$ cat config.mk
export PLATFORM = asap7
export DESIGN_NAME = ps2_move_decoder_flat
export DESIGN_NICKNAME = d
export VERILOG_FILES = /design/src/rtl/ps2_move_decoder_pkg.sv /design/src/rtl/ps2_move_decoder_if.sv /design/src/rtl/ps2_move_decoder_key_lookup.sv /design/src/rtl/ps2_move_decoder.sv /design/src/flat_wrapper.sv
export SDC_FILE = /design/constraint.sdc
export NUM_CORES = 1
export LEC_CHECK = 0
export BUFFER_PORTS_ARGS = -buffer_cell BUFx2_ASAP7_75t_R
export CORE_ASPECT_RATIO = 1.75
export CORE_UTILIZATION = 53
export CORNER = TC
export DETAILED_ROUTE_END_ITERATION = 10
export GPL_TIMING_DRIVEN = 0
export PLACE_DENSITY = 0.75
export SETUP_SLACK_MARGIN = 20.0
export SLEW_MARGIN = 20
export SYNTH_ARGS = -nofsm -noshare
export SYNTH_HDL_FRONTEND = slang
export SYNTH_SLANG_ARGS = --single-unit
$ cat constraint.sdc
# times in ps, capacitances in fF
create_clock -name clk -period 730 [get_ports clk]
set_input_delay 36.5 -clock clk [delete_from_list [all_inputs] [get_ports clk]]
set_output_delay 36.5 -clock clk [all_outputs]
set_load 2 [all_outputs]
$ cat src/rtl/ps2_move_decoder_pkg.sv
// Shared scan-code constants, key bit indices, move codes and FSM state type
// for the PS/2 move decoder slice.
package ps2_move_decoder_pkg;

  typedef enum logic [1:0] {
    ST_IDLE    = 2'd0,
    ST_EXT     = 2'd1,
    ST_BRK     = 2'd2,
    ST_EXT_BRK = 2'd3
  } ps2_state_t;

  localparam int NUM_KEYS = 5;

  // Bit positions inside held/sticky: {action,right,left,down,up}
  localparam int KEY_UP     = 0;
  localparam int KEY_DOWN   = 1;
  localparam int KEY_LEFT   = 2;
  localparam int KEY_RIGHT  = 3;
  localparam int KEY_ACTION = 4;

  localparam logic [2:0] MOVE_NONE   = 3'b000;
  localparam logic [2:0] MOVE_UP     = 3'b001;
  localparam logic [2:0] MOVE_DOWN   = 3'b010;
  localparam logic [2:0] MOVE_LEFT   = 3'b011;
  localparam logic [2:0] MOVE_RIGHT  = 3'b100;
  localparam logic [2:0] MOVE_ACTION = 3'b101;

  localparam logic [7:0] SC_EXT   = 8'hE0;
  localparam logic [7:0] SC_BRK   = 8'hF0;
  localparam logic [7:0] SC_UP    = 8'h75;
  localparam logic [7:0] SC_DOWN  = 8'h72;
  localparam logic [7:0] SC_LEFT  = 8'h6B;
  localparam logic [7:0] SC_RIGHT = 8'h74;
  localparam logic [7:0] SC_W     = 8'h1D;
  localparam logic [7:0] SC_S     = 8'h1B;
  localparam logic [7:0] SC_A     = 8'h1C;
  localparam logic [7:0] SC_D     = 8'h23;
  localparam logic [7:0] SC_SPACE = 8'h29;

  function automatic logic [2:0] encode_move(input logic [NUM_KEYS-1:0] req);
    if (req[KEY_UP])          return MOVE_UP;
    else if (req[KEY_DOWN])   return MOVE_DOWN;
    else if (req[KEY_LEFT])   return MOVE_LEFT;
    else if (req[KEY_RIGHT])  return MOVE_RIGHT;
    else if (req[KEY_ACTION]) return MOVE_ACTION;
    else                      return MOVE_NONE;
  endfunction

endpackage

$ cat src/rtl/ps2_move_decoder_if.sv
// Byte/frame inputs and move/status outputs between ps2_rx, the decoder
// and the collision detector.
interface ps2_move_decoder_if;
  import ps2_move_decoder_pkg::*;

  logic                rx_done_tick;
  logic [7:0]          rx_data;
  logic                frame_tick;
  logic [2:0]          move;
  logic                move_valid;
  logic [NUM_KEYS-1:0] held;
  logic [7:0]          last_code;

  modport master (
    output rx_done_tick, rx_data, frame_tick,
    input  move, move_valid, held, last_code
  );

  modport slave (
    input  rx_done_tick, rx_data, frame_tick,
    output move, move_valid, held, last_code
  );

endinterface

$ cat src/rtl/ps2_move_decoder_key_lookup.sv
// Combinational scan-code to one-hot key map; zero for unmapped codes.
// Non-extended 75/72/6B/74 are keypad codes and deliberately unmapped.
module ps2_key_lookup
  import ps2_move_decoder_pkg::*;
#(
  parameter int ENABLE_WASD = 1
) (
  input  logic                ext,
  input  logic [7:0]          code,
  output logic [NUM_KEYS-1:0] key
);

  always_comb begin
    key = '0;
    if (ext) begin
      case (code)
        SC_UP:    key[KEY_UP]    = 1'b1;
        SC_DOWN:  key[KEY_DOWN]  = 1'b1;
        SC_LEFT:  key[KEY_LEFT]  = 1'b1;
        SC_RIGHT: key[KEY_RIGHT] = 1'b1;
        default:  key = '0;
      endcase
    end else begin
      case (code)
        SC_SPACE: key[KEY_ACTION] = 1'b1;
        SC_W:     key[KEY_UP]     = (ENABLE_WASD != 0);
        SC_S:     key[KEY_DOWN]   = (ENABLE_WASD != 0);
        SC_A:     key[KEY_LEFT]   = (ENABLE_WASD != 0);
        SC_D:     key[KEY_RIGHT]  = (ENABLE_WASD != 0);
        default:  key = '0;
      endcase
    end
  end

endmodule

$ cat src/rtl/ps2_move_decoder.sv
// PS/2 scan-code decoder: tracks E0/F0 prefixes, per-key held/sticky state and
// emits one prioritised move code per frame tick.
module ps2_move_decoder
  import ps2_move_decoder_pkg::*;
#(
  parameter int TIMEOUT_CYCLES = 50000,
  parameter int ENABLE_WASD    = 1
) (
  input  logic                 clk,
  input  logic                 resetn,
  ps2_move_decoder_if.slave    bus
);

  localparam int              CNT_W    = $clog2(TIMEOUT_CYCLES + 1);
  localparam logic [CNT_W-1:0] CNT_LAST = CNT_W'(TIMEOUT_CYCLES - 1);

  ps2_state_t          state, state_nxt;
  logic [CNT_W-1:0]    timeout_cnt;
  logic [NUM_KEYS-1:0] held, sticky;
  logic [NUM_KEYS-1:0] key, make_mask, brk_mask;
  logic [7:0]          last_code;
  logic                key_ext, is_make, is_break;
  logic [2:0]          move_p0;
  logic                vld_p0;

  ps2_key_lookup #(.ENABLE_WASD(ENABLE_WASD)) u_lookup (
    .ext  (key_ext),
    .code (bus.rx_data),
    .key  (key)
  );

  always_comb begin
    state_nxt = state;
    is_make   = 1'b0;
    is_break  = 1'b0;
    key_ext   = (state == ST_EXT) || (state == ST_EXT_BRK);
    if (bus.rx_done_tick) begin
      case (state)
        ST_IDLE: begin
          if (bus.rx_data == SC_EXT)      state_nxt = ST_EXT;
          else if (bus.rx_data == SC_BRK) state_nxt = ST_BRK;
          else                            is_make   = 1'b1;
        end
        ST_EXT: begin
          if (bus.rx_data == SC_BRK)      state_nxt = ST_EXT_BRK;
          else if (bus.rx_data == SC_EXT) state_nxt = ST_EXT;
          else begin
            is_make   = 1'b1;
            state_nxt = ST_IDLE;
          end
        end
        ST_BRK, ST_EXT_BRK: begin
          is_break  = 1'b1;
          state_nxt = ST_IDLE;
        end
        default: state_nxt = ST_IDLE;
      endcase
    end else if (state != ST_IDLE && timeout_cnt == CNT_LAST) begin
      // Abandoned prefix: drop it without touching any key state
      state_nxt = ST_IDLE;
    end
  end

  assign make_mask = is_make  ? key : '0;
  assign brk_mask  = is_break ? key : '0;

  always_ff @(posedge clk or negedge resetn) begin
    if (!resetn) begin
      state       <= ST_IDLE;
      timeout_cnt <= '0;
      held        <= '0;
      sticky      <= '0;
      last_code   <= '0;
    end else begin
      state <= state_nxt;
      if (bus.rx_done_tick)
        timeout_cnt <= '0;
      else if (state != ST_IDLE && timeout_cnt != CNT_LAST)
        timeout_cnt <= timeout_cnt + CNT_W'(1);
      if (bus.rx_done_tick && bus.rx_data != SC_EXT && bus.rx_data != SC_BRK)
        last_code <= bus.rx_data;
      held   <= (held | make_mask) & ~brk_mask;
      // A make landing on a frame tick survives the clear and reports next frame
      sticky <= (sticky & ~{NUM_KEYS{bus.frame_tick}}) | make_mask;
    end
  end

  // Stage p0: frame sample of pre-byte held|sticky, prioritised to one move code
  always_ff @(posedge clk or negedge resetn) begin
    if (!resetn) begin
      move_p0 <= MOVE_NONE;
      vld_p0  <= 1'b0;
    end else begin
      vld_p0 <= bus.frame_tick;
      if (bus.frame_tick)
        move_p0 <= encode_move(held | sticky);
    end
  end

  assign bus.move       = move_p0;
  assign bus.move_valid = vld_p0;
  assign bus.held       = held;
  assign bus.last_code  = last_code;

endmodule

$ cat src/flat_wrapper.sv
// flat-port wrapper written by rule: the top's interface ports become plain ports
module ps2_move_decoder_flat import ps2_move_decoder_pkg::*;
#(
  parameter int TIMEOUT_CYCLES = 50000,
  parameter int ENABLE_WASD    = 1
)
  (clk, resetn, bus_rx_done_tick, bus_rx_data, bus_frame_tick, bus_move, bus_move_valid, bus_held, bus_last_code);
  ps2_move_decoder_if bus_i ();
  input  logic clk;
  input  logic resetn;
  input wire logic [$bits(bus_i.rx_done_tick)-1:0] bus_rx_done_tick;
  input wire logic [$bits(bus_i.rx_data)-1:0] bus_rx_data;
  input wire logic [$bits(bus_i.frame_tick)-1:0] bus_frame_tick;
  output wire logic [$bits(bus_i.move)-1:0] bus_move;
  output wire logic [$bits(bus_i.move_valid)-1:0] bus_move_valid;
  output wire logic [$bits(bus_i.held)-1:0] bus_held;
  output wire logic [$bits(bus_i.last_code)-1:0] bus_last_code;
  assign bus_i.rx_done_tick = bus_rx_done_tick;
  assign bus_i.rx_data = bus_rx_data;
  assign bus_i.frame_tick = bus_frame_tick;
  assign bus_move = bus_i.move;
  assign bus_move_valid = bus_i.move_valid;
  assign bus_held = bus_i.held;
  assign bus_last_code = bus_i.last_code;
  ps2_move_decoder #(.TIMEOUT_CYCLES(TIMEOUT_CYCLES), .ENABLE_WASD(ENABLE_WASD)) u_core (.clk(clk), .resetn(resetn), .bus(bus_i));
endmodule
==> results of run 1 <==
[path summary, 6_finish.rpt]
kind | from | to | slack (ps) | cells after the start
min | resetn | u_core.bus.move_valid | 8 | 1
max in group asynchronous | resetn | u_core.timeout_cnt[0] | 686 | 1
min reg2reg | u_core.bus.move[1] | u_core.bus.move[1] | 56 | 1
min in group clk | bus_frame_tick | u_core.bus.move_valid | 11 | 3
max reg2reg | u_core.timeout_cnt[0] | u_core.timeout_cnt[3] | 429 | 5
max | u_core.timeout_cnt[0] | u_core.timeout_cnt[3] | 429 | 5
[flip-flops by register name, indices dropped and copies added (netlist names)]
register and count:
u_core.state 2, u_core.timeout_cnt 16, u_core.bus.move 3, u_core.sticky 5, u_core.bus.held 5, u_core.bus.last_code 8
u_core.bus.move_valid 1
[power by group through the flow]
| stage | registers [mW] | logic, mW | clock network, mW |
|---|---|---|---|
| after detailed placement | 0.0451 | 0.0149 | 0 |
| final | 0.0436 | 0.0151 | 0.0363 |
| after global placement | 0.0451 | 0.0149 | 0 |
| after CTS | 0.0436 | 0.0152 | 0.0364 |
| after floorplan | 0.0450 | 0.00954 | 0 |
| after global routing | 0.0436 | 0.0161 | 0.0384 |
[layout make-up]
class	count	area [sq um]	share of cell area
sequential	40	15.2	0.383
multi-input combinational	144	15.0	0.379
tap	76	2.22	0.0560
timing repair buffer	29	2.11	0.0534
inverter	48	2.10	0.0531
tie	40	1.75	0.0442
clock buffer	7	0.642	0.0162
buffer	7	0.510	0.0129
clock inverter	1	0.0729	0.00184
[cell families after synthesis]
kind of cell,Yosys count
simple gates,86
compound gates,56
other cells,1
xor+xnor,2
flops,40
buf+inv,55
[per-stage QoR]
stage	std cells	cell area [sq um]
global placement	382	38.7
finish	392	39.6
CTS	392	39.6
floorplan	279	34.5
global route	392	39.6
detailed placement	382	38.7
[routing by layer]
layer / part of all wire / vias to the layer above
M4: 0.059 / 27
M1: - / 926
M7: 0 / -
M2: 0.31 / 1294
M5: 0.048 / 0
M3: 0.58 / 119
M6: 0 / 0
[repair_timing]
item / CTS / global route
hold buffers: 2 / 0
hold endpoints to repair: 1 / 0
resized for setup: 0 / 0
[cells in the final DEF (no fill, tap or decap), types with 4 or more instances in the layout]
cell / count
INVx1: 48
BUFx2: 42
DFFASRHQNx1: 40
TIEHIx1: 40
AO21x1: 19
NAND2x1: 18
AND3x1: 14
OR3x1: 11
OR4x1: 10
AND2x2: 9
OA21x2: 8
AND4x1: 7
OAI21x1: 6
AOI21x1: 6
OR2x2: 5
OA211x2: 4
[worst register-to-register path, stage by stage, from the launching register on]
cell         delay (ps)
DFFASRHQNx1          79
OR4x1                55
OR5x1                53
OA31x2               40
NAND3x2              28
AND3x2               31
==> flow_metrics.py, run 1 <==
metrics = {
    "critical_path": {
        "crit_family": "simple AND/OR/NAND/NOR gates",
        "path_class": "register to register",
        "slowest_stage": "DFFASRHQNx1",
        "max_stage_delay_ps": 79,
        "path_cells": "OR4x1 -> OR5x1 -> OA31x2 -> NAND3x2 -> AND3x2",
        "path_buf_inv": 0,
        "cp_data_arrival_time_ps": 342,
        "end_kind": "register",
        "cp.required_ps": 771,
        "start_kind": "register",
        "crit_fanout": 7,
    },
    "sta": {
        "clock.fmax_mhz": 3330,
        "hold_viol": 0,
        "setup_violations": 0,
        "setup_tns_ps": 0,
        "rsz0062_at_grt": "no",
        "worstMarginPinSlew_ps": 175,
        "fin_crit_sh": 0.412,
        "drv_slew": 0,
        "setup_ws_ps": 429,
        "clock_skew_ps": 6.17,
        "whs_ps": 7.87,
        "min_period_ps": 301,
        "slew_headroom": 0.454,
    },
    "yosys": {
        "synthAdderAreaFrac": 0,
        "synth_area_sq_um": 32.8,
        "syn_inst": 240,
        "synth_ff_type": "DFFASRHQNx1",
        "synth_compound_area_frac": 0.196,
        "synth.most_common_cell": "INVx1",
        "synthSimpleGateAreaFrac": 0.251,
        "synth_cell_types": 34,
        "synth_top_area_cell": "DFFASRHQNx1",
        "yosys_warnings": 1,
        "postSynthAreaPerCell_sq_um": 0.137,
        "ys_top_cells_by_count": "INVx1 (48), DFFASRHQNx1 (40), AO21x1 (19), NAND2x1 (18), AND3x1 (14)",
        "yosys.area.top_type_share": 0.462,
        "synthXorXnorAreaFrac": 0.0102,
        "synth_seq_area_share": 0.462,
        "synth_comb_area_leader": "simple AND/OR/NAND/NOR gates",
        "ys_ff_latch": 40,
        "synthTopCellsByArea": "DFFASRHQNx1 (46%), INVx1 (6.4%), AO21x1 (5.1%)",
        "async_flop_share": 1.00,
    },
    "global_route": {
        "grt_pass1_vias": 2305,
        "grt_pass1_wl_microns": 1050,
        "grt-ovfl-total": 0,
        "use_m2": 0.152,
        "top_usage_layer": "M3",
        "grt_use_m4": 0.0295,
        "grtUsageTotal": 0.0864,
        "grt_max_degree": 41,
        "m3_usage": 0.199,
    },
    "floorplan": {
        "start_util": 0.543,
        "dieArea_sq_um": 98.6,
        "die_w_microns": 7.95,
        "die_height_microns": 12.4,
        "ios": 29,
        "core_area_sq_um": 60.4,
        "rows": 38,
    },
    "detailed_routing": {
        "firstDrtPassIters": 3,
        "ant_nets": 0,
        "initialDrtViolationCount": 53,
        "wl_m4_microns": 37,
        "drt-m2-wl_microns": 195,
        "finalWirelength_microns": 626,
        "vias_per_cell": 6.04,
        "wl_m3_microns": 363,
        "vias": 2366,
        "wl_per_cell_microns": 1.60,
        "drcViolationCount": 0,
    },
    "outcome": {
        "outcome": "completed",
    },
    "power": {
        "total_power_mw": 0.0950,
        "leakagePower_nw": 26.4,
        "p_int_mw": 0.0627,
        "powerDensity_nw_per_um2": 2400,
        "sequentialPowerShare": 0.458,
        "pwr-share-clk": 0.382,
        "switchingPower_mw": 0.0323,
        "vdd_drop_max_mv": 1.75,
        "comb_power_share": 0.159,
        "power_switching_share": 0.340,
    },
    "cts": {
        "htree_levels": 2,
        "clockBufferDepth": 2,
        "numCtsBuffers": 5,
        "clock_sinks": 40,
        "cts_tree": "built",
        "cts.clk_slew.worst_paths_ps": 37,
        "postCtsSetupBuffers": 0,
        "worstSkewPairLatency_ps": 57,
        "cts_root_buffer": "BUFx2",
    },
    "finish": {
        "num_antenna_cells": 0,
        "area_growth_pct": 20.6,
        "n_fill_cell": 351,
        "drive_above_1_share": 0.247,
        "nNetsFinal": 327,
        "final_util": 0.655,
    },
    "place": {
        "routabilityCongestion": 0.602,
        "hpwl_microns": 494,
        "pre_cts_slack_ps": 436,
        "port_buffers": 27,
    },
    "flow_run": {
        "maxCapViolCount": 0,
    },
    "min_path": {
        "hold_class": "input port to asynchronous set/reset pin",
    },
}
Power figures use the tool's default switching activity.
==> run 2, diff against run 1 <==
==> constraint.sdc (replaced) <==
# times in ps, capacitances in fF
create_clock -name clk -period 290 [get_ports clk]
set_input_delay 14.5 -clock clk [delete_from_list [all_inputs] [get_ports clk]]
set_output_delay 14.5 -clock clk [all_outputs]
set_load 2 [all_outputs]
==> run 2 against run 1 <==
Effect of this change: the run now ends with hold timing unresolved; cell area up 4.2%; cell count up 4.3%; count of clock-buffer cells in the layout up 1; global-route usage down 0.56 points; first-iteration DRC count down 42%; clock power rose to 3.0 times the previous value; via count up 3.6%; critical endpoint unchanged; largest power group unchanged.
==> flow_metrics.py, run 2 (synthesis results as in run 1) <==
metrics = {
    "outcome": {
        "outcome": "finished, violations left",
        "violations": "hold timing",
    },
    "floorplan": {
        "die_w_microns": 7.95,
        "die_height_microns": 12.4,
        "rows": 38,
        "ios": 29,
        "core_area_sq_um": 60.4,
        "start_util": 0.543,
        "dieArea_sq_um": 98.6,
    },
    "critical_path": {
        "start_kind": "register",
        "cp.required_ps": 332,
        "cp_data_arrival_time_ps": 318,
        "end_kind": "register",
        "crit_fanout": 7,
        "path_class": "register to register",
    },
    "sta": {
        "clock.fmax_mhz": 3630,
        "whs_ps": -1.59,
        "setup_violations": 0,
        "slew_headroom": 0.460,
        "setup_tns_ps": 0,
        "setup_ws_ps": 14.4,
        "rsz0062_at_grt": "yes",
        "fin_crit_sh": 0.950,
        "hold_viol": 4,
        "min_period_ps": 276,
        "clock_skew_ps": 5.48,
        "drv_slew": 0,
        "worstMarginPinSlew_ps": 173,
    },
    "global_route": {
        "grt-ovfl-total": 0,
        "grt_pass1_wl_microns": 998,
        "grtUsageTotal": 0.0807,
        "grt_max_degree": 41,
        "grt_pass1_vias": 2320,
    },
    "finish": {
        "layout_common_cells": "INVx1 (48), BUFx2 (46), DFFASRHQNx1 (40), TIEHIx1 (40), AO21x1 (19)",
        "num_antenna_cells": 0,
        "top_regs": "u_core.timeout_cnt x16, u_core.bus.last_code x8",
        "fin_cells": 409,
        "n_fill_cell": 353,
        "largest_register_ffs": 16,
        "post-route-cell-area_sq_um": 41.2,
        "nNetsFinal": 344,
        "drive_above_1_share": 0.285,
        "area_growth_pct": 25.6,
        "final_common_cell": "INVx1",
        "multi_input_area_sq_um": 15.0,
        "top_register": "u_core.timeout_cnt",
        "seqCellArea_sq_um": 15.2,
    },
    "detailed_routing": {
        "vias_per_cell": 6.00,
        "wl_per_cell_microns": 1.49,
        "firstDrtPassIters": 2,
        "finalWirelength_microns": 609,
        "vias": 2452,
        "drcViolationCount": 0,
        "initialDrtViolationCount": 31,
        "ant_nets": 0,
    },
    "flow_run": {
        "maxCapViolCount": 0,
    },
    "place": {
        "hpwl_microns": 460,
        "dpl_cell_area_sq_um": 38.7,
        "routabilityCongestion": 0.508,
        "port_buffers": 27,
        "pre_cts_slack_ps": 3.72,
        "placed_cells": 382,
    },
    "power": {
        "powerDensity_nw_per_um2": 6300,
        "vdd_drop_max_mv": 4.11,
        "leakagePower_nw": 29.6,
    },
    "cts": {
        "worstSkewPairLatency_ps": 55,
        "numCtsBuffers": 5,
        "htree_levels": 2,
        "cts.clk_slew.worst_paths_ps": 37,
        "clockBufferDepth": 2,
        "clock_sinks": 40,
        "cts_tree": "built",
        "cts_root_buffer": "BUFx2",
    },
    "min_path": {
        "hold_class": "input port to asynchronous set/reset pin",
    },
}
run 2: cell type report:
| cell class | count | area share |
|---|---|---|
| plain buffers | 7 | 0.0127 |
| inverters | 48 | 0.0509 |
| flip-flops and latches | 40 | 0.368 |
| tie cells | 40 | 0.0424 |
| multi-input cells | 144 | 0.364 |
| repair buffers | 46 | 0.0852 |
| well taps | 76 | 0.0538 |
| clock buffers | 8 | 0.0230 |
run 2: timing repair:
item,in CTS,in global routing
pin swaps,5,3
hold buffers,7,1
setup buffers,7,4
endpoints found under the setup margin,8,9
endpoints found under the hold margin,47,1
resized for setup,0,1
run 2: power by group:
group	internal [mW]	total (mW)	switching, mW
Combinational	0.0142	0.0398	0.0256
Sequential	0.108	0.110	0.00133
Clock	0.0577	0.110	0.0525
run 2: critical path, stage by stage, from the launching register on:
cell,delay [ps]
DFFASRHQNx1,68
OR4x1,53
OR5x1,46
OA31x2,40
NAND3x2,25
AND3x2,29
run 2: routing by layer:
metal  wire (microns)  GRT usage  vias to the layer above
M1                  -          -                      961
M7                  0          0                        -
M3                342      0.182                       98
M5                 28     0.0298                        0
M6                  0          0                        0
M4                 36     0.0251                       24
M2                203      0.154                     1369
run 2: final timing paths:
path	startpoint	end	slack [ps]	depth (start not counted)
setup / recovery	u_core.timeout_cnt[3]	u_core.timeout_cnt[3]	14	5
hold / removal	resetn	u_core.timeout_cnt[11]	-2	2
setup reg to reg	u_core.timeout_cnt[3]	u_core.timeout_cnt[3]	14	5
hold reg to reg	u_core.bus.move[1]	u_core.bus.move[1]	55	1
max in group asynchronous	resetn	u_core.timeout_cnt[1]	251	2
min in group clk	bus_rx_data[7]	u_core.bus.last_code[7]	5	4
run 2: through the flow:
stage / power, mW / utilization / hold WS [ps]
finish: 0.260 / 0.683 / -1.59
global route: 0.267 / 0.683 / 0.354
floorplan: 0.137 / - / -6.66
CTS: 0.261 / 0.675 / 0.335
global placement: 0.151 / 0.641 / 21.7
detailed placement: 0.151 / 0.641 / 22.0
==> run 3, diff against run 2 <==
--- a/config.mk
+++ b/config.mk
@@ -16,4 +16,6 @@
 export SLEW_MARGIN = 20
 export SYNTH_ARGS = -nofsm -noshare
 export SYNTH_HDL_FRONTEND = slang
+export SYNTH_HIERARCHICAL = 1
+export SYNTH_MINIMUM_KEEP_SIZE = 0
 export SYNTH_SLANG_ARGS = --single-unit
==> run 3 against run 2 <==
Effect of this change: the run ends with setup timing unresolved; sequential power about the same; critical path type unchanged; global-route usage shrank 0.10 points; count of clock-buffer cells in the layout shrank 3; sequential share of layout area rose by 1.5 points.
==> flow_metrics.py, run 3 <==
metrics = {
    "outcome": {
        "outcome": "finished, violations left",
        "violations": "setup timing",
    },
    "floorplan": {
        "dieArea_sq_um": 95.7,
        "rows": 37,
        "core_area_sq_um": 57.7,
        "die_w_microns": 7.84,
        "start_util": 0.547,
        "die_height_microns": 12.2,
        "ios": 29,
    },
    "critical_path": {
        "path_class": "register to register",
        "cp_data_arrival_time_ps": 348,
        "rrSetupSlack_ps": -19,
        "r2r_cells": 5,
        "crit_fanout": 4,
        "end_kind": "register",
        "path_common_cell": "OR4x2",
        "path_cells": "OR4x2 -> OR4x2 -> OR5x1 -> XOR2x2 -> AND2x4",
        "max_stage_delay_ps": 69,
        "start_kind": "register",
        "cp.required_ps": 330,
        "slowest_stage": "DFFASRHQNx1",
    },
    "finish": {
        "nNetsFinal": 327,
        "final_common_cell": "BUFx2",
        "largest_register_ffs": 16,
        "top_register": "u_core/timeout_cnt",
        "final_util": 0.686,
        "n_fill_cell": 350,
        "fin_cells": 389,
        "num_antenna_cells": 0,
        "drive_above_1_share": 0.327,
        "post-route-cell-area_sq_um": 39.6,
        "seqCellArea_sq_um": 15.2,
        "layout_common_cells": "BUFx2 (52), DFFASRHQNx1 (40), TIEHIx1 (40), INVx1 (38), AND3x1 (21)",
        "top_regs": "u_core/timeout_cnt x16, u_core/bus.last_code x8",
        "area_growth_pct": 25.4,
        "multi_input_area_sq_um": 14.3,
    },
    "power": {
        "leakagePower_nw": 28.2,
        "vdd_drop_max_mv": 4.99,
        "total_power_mw": 0.221,
        "powerDensity_nw_per_um2": 5580,
    },
    "detailed_routing": {
        "firstDrtPassIters": 3,
        "ant_nets": 0,
        "wl_per_cell_microns": 1.51,
        "drcViolationCount": 0,
        "vias": 2302,
        "vias_per_cell": 5.92,
        "finalWirelength_microns": 588,
        "initialDrtViolationCount": 61,
    },
    "yosys": {
        "synth_seq_area_share": 0.480,
        "ys_ff_latch": 40,
        "synth.most_common_cell": "DFFASRHQNx1",
        "yosys_warnings": 34,
        "synthTopCellsByArea": "DFFASRHQNx1 (48%), AND3x1 (5.8%), INVx1 (5.3%)",
        "syn_inst": 220,
        "synth_ff_type": "DFFASRHQNx1",
        "synth_top_area_cell": "DFFASRHQNx1",
        "synth_area_sq_um": 31.6,
        "yosys.area.top_type_share": 0.480,
        "async_flop_share": 1.00,
        "synth_cell_types": 33,
        "ys_top_cells_by_count": "DFFASRHQNx1 (40), INVx1 (38), AND3x1 (21), NAND2x1 (15), AND2x2 (11)",
        "postSynthAreaPerCell_sq_um": 0.144,
    },
    "cts": {
        "cts_root_buffer": "BUFx2",
        "worstSkewPairLatency_ps": 55,
        "numCtsBuffers": 5,
        "cts_tree": "built",
        "cts.clk_slew.worst_paths_ps": 37,
        "clock_sinks": 40,
        "clockBufferDepth": 2,
        "htree_levels": 2,
    },
    "global_route": {
        "grt_pass1_wl_microns": 971,
        "grt_pass1_vias": 2298,
        "grt-ovfl-total": 0,
        "grtUsageTotal": 0.0797,
        "grt_max_degree": 41,
    },
    "place": {
        "placed_cells": 361,
        "port_buffers": 28,
        "routabilityCongestion": 0.523,
        "dpl_cell_area_sq_um": 37.5,
        "pre_cts_slack_ps": -49.6,
        "hpwl_microns": 437,
    },
    "sta": {
        "hold_viol": 0,
        "slew_headroom": 0.449,
        "min_period_ps": 309,
        "fin_crit_sh": 1.06,
        "clock.fmax_mhz": 3240,
        "setup_ws_ps": -18.5,
        "worstMarginPinSlew_ps": 176,
        "drv_slew": 0,
        "rsz0062_at_grt": "yes",
        "clock_skew_ps": 6.15,
        "setup_violations": 5,
    },
    "min_path": {
        "hold_class": "input port to asynchronous set/reset pin",
    },
    "flow_run": {
        "maxCapViolCount": 0,
    },
}
run 3: changes by cell type in the layout (fill, tap and decap cells not counted), sizes merged, moves of 4 or more:
cell,before,now
OR3,12,7
AO21,19,9
OA21,8,1
NOR2,3,10
OR4,10,4
INV,48,40
AOI22,0,5
XOR2,0,4
AOI21,6,1
AND3,15,24
run 3: cell type report:
type                       count  area share
sequential                    40       0.383
multi-input combinational    136       0.360
timing repair buffer          49      0.0924
tap                           74      0.0545
tie                           40      0.0442
inverter                      38      0.0420
buffer                         5      0.0110
clock buffer                   5     0.00920
clock inverter                 2     0.00368
run 3: worst max-delay path, delay by kind of cell (launching register included):
family	cells	cell delay [ps]
simple gates	4	184
xor+xnor	1	41
flops	1	69
run 3: logic make-up after synthesis:
family,after synthesis,share of synthesized area
AO/OA/AOI/OAI,41,0.159
XOR/XNOR,5,0.0259
buffers and inverters,43,0.0665
flip-flops,40,0.480
other,1,0.00139
AND/OR/NAND/NOR,90,0.267
run 3: layer usage:
metal / GRT usage / routed length, microns
M2: 0.133 / 178
M3: 0.197 / 356
M4: 0.0228 / 33
M5: 0.0268 / 19
M6: 0 / 0
M7: 0 / 0
run 3: final timing paths:
path                                           endpoint                  start
worst max-delay path             u_core/timeout_cnt[14]  u_core/timeout_cnt[3]
min in group clk                u_core/bus.last_code[1]         bus_rx_data[1]
worst min-delay path                   u_core/sticky[3]                 resetn
worst max register to register   u_core/timeout_cnt[14]  u_core/timeout_cnt[3]
max in group asynchronous       u_core/bus.last_code[6]                 resetn
worst min register to register       u_core/bus.move[1]     u_core/bus.move[1]
run 3: report_power, final:
part	switching, mW	total [mW]	internal [mW]
logic	0.0238	0.0385	0.0147
registers	0.00179	0.109	0.107
clock network	0.0529	0.0735	0.0205
run 3: per-stage QoR:
step | TNS, ps | hold WS, ps
5_1_grt | -84.2 | 0.759
6_report | -53.6 | 1.19
3_5_place_dp | -154 | 21.2
3_3_place_gp | -146 | 21.2
4_1_cts | -42.5 | 0.341
2_1_floorplan | -64.6 | -6.66
run 3: what timing repair did:
item | CTS | global route
pin swaps | 4 | 1
hold endpoints to repair | 57 | 1
hold buffers | 14 | 1
setup buffers | 6 | 0
setup endpoints to repair | 8 | 8
gates resized for setup | 0 | 0
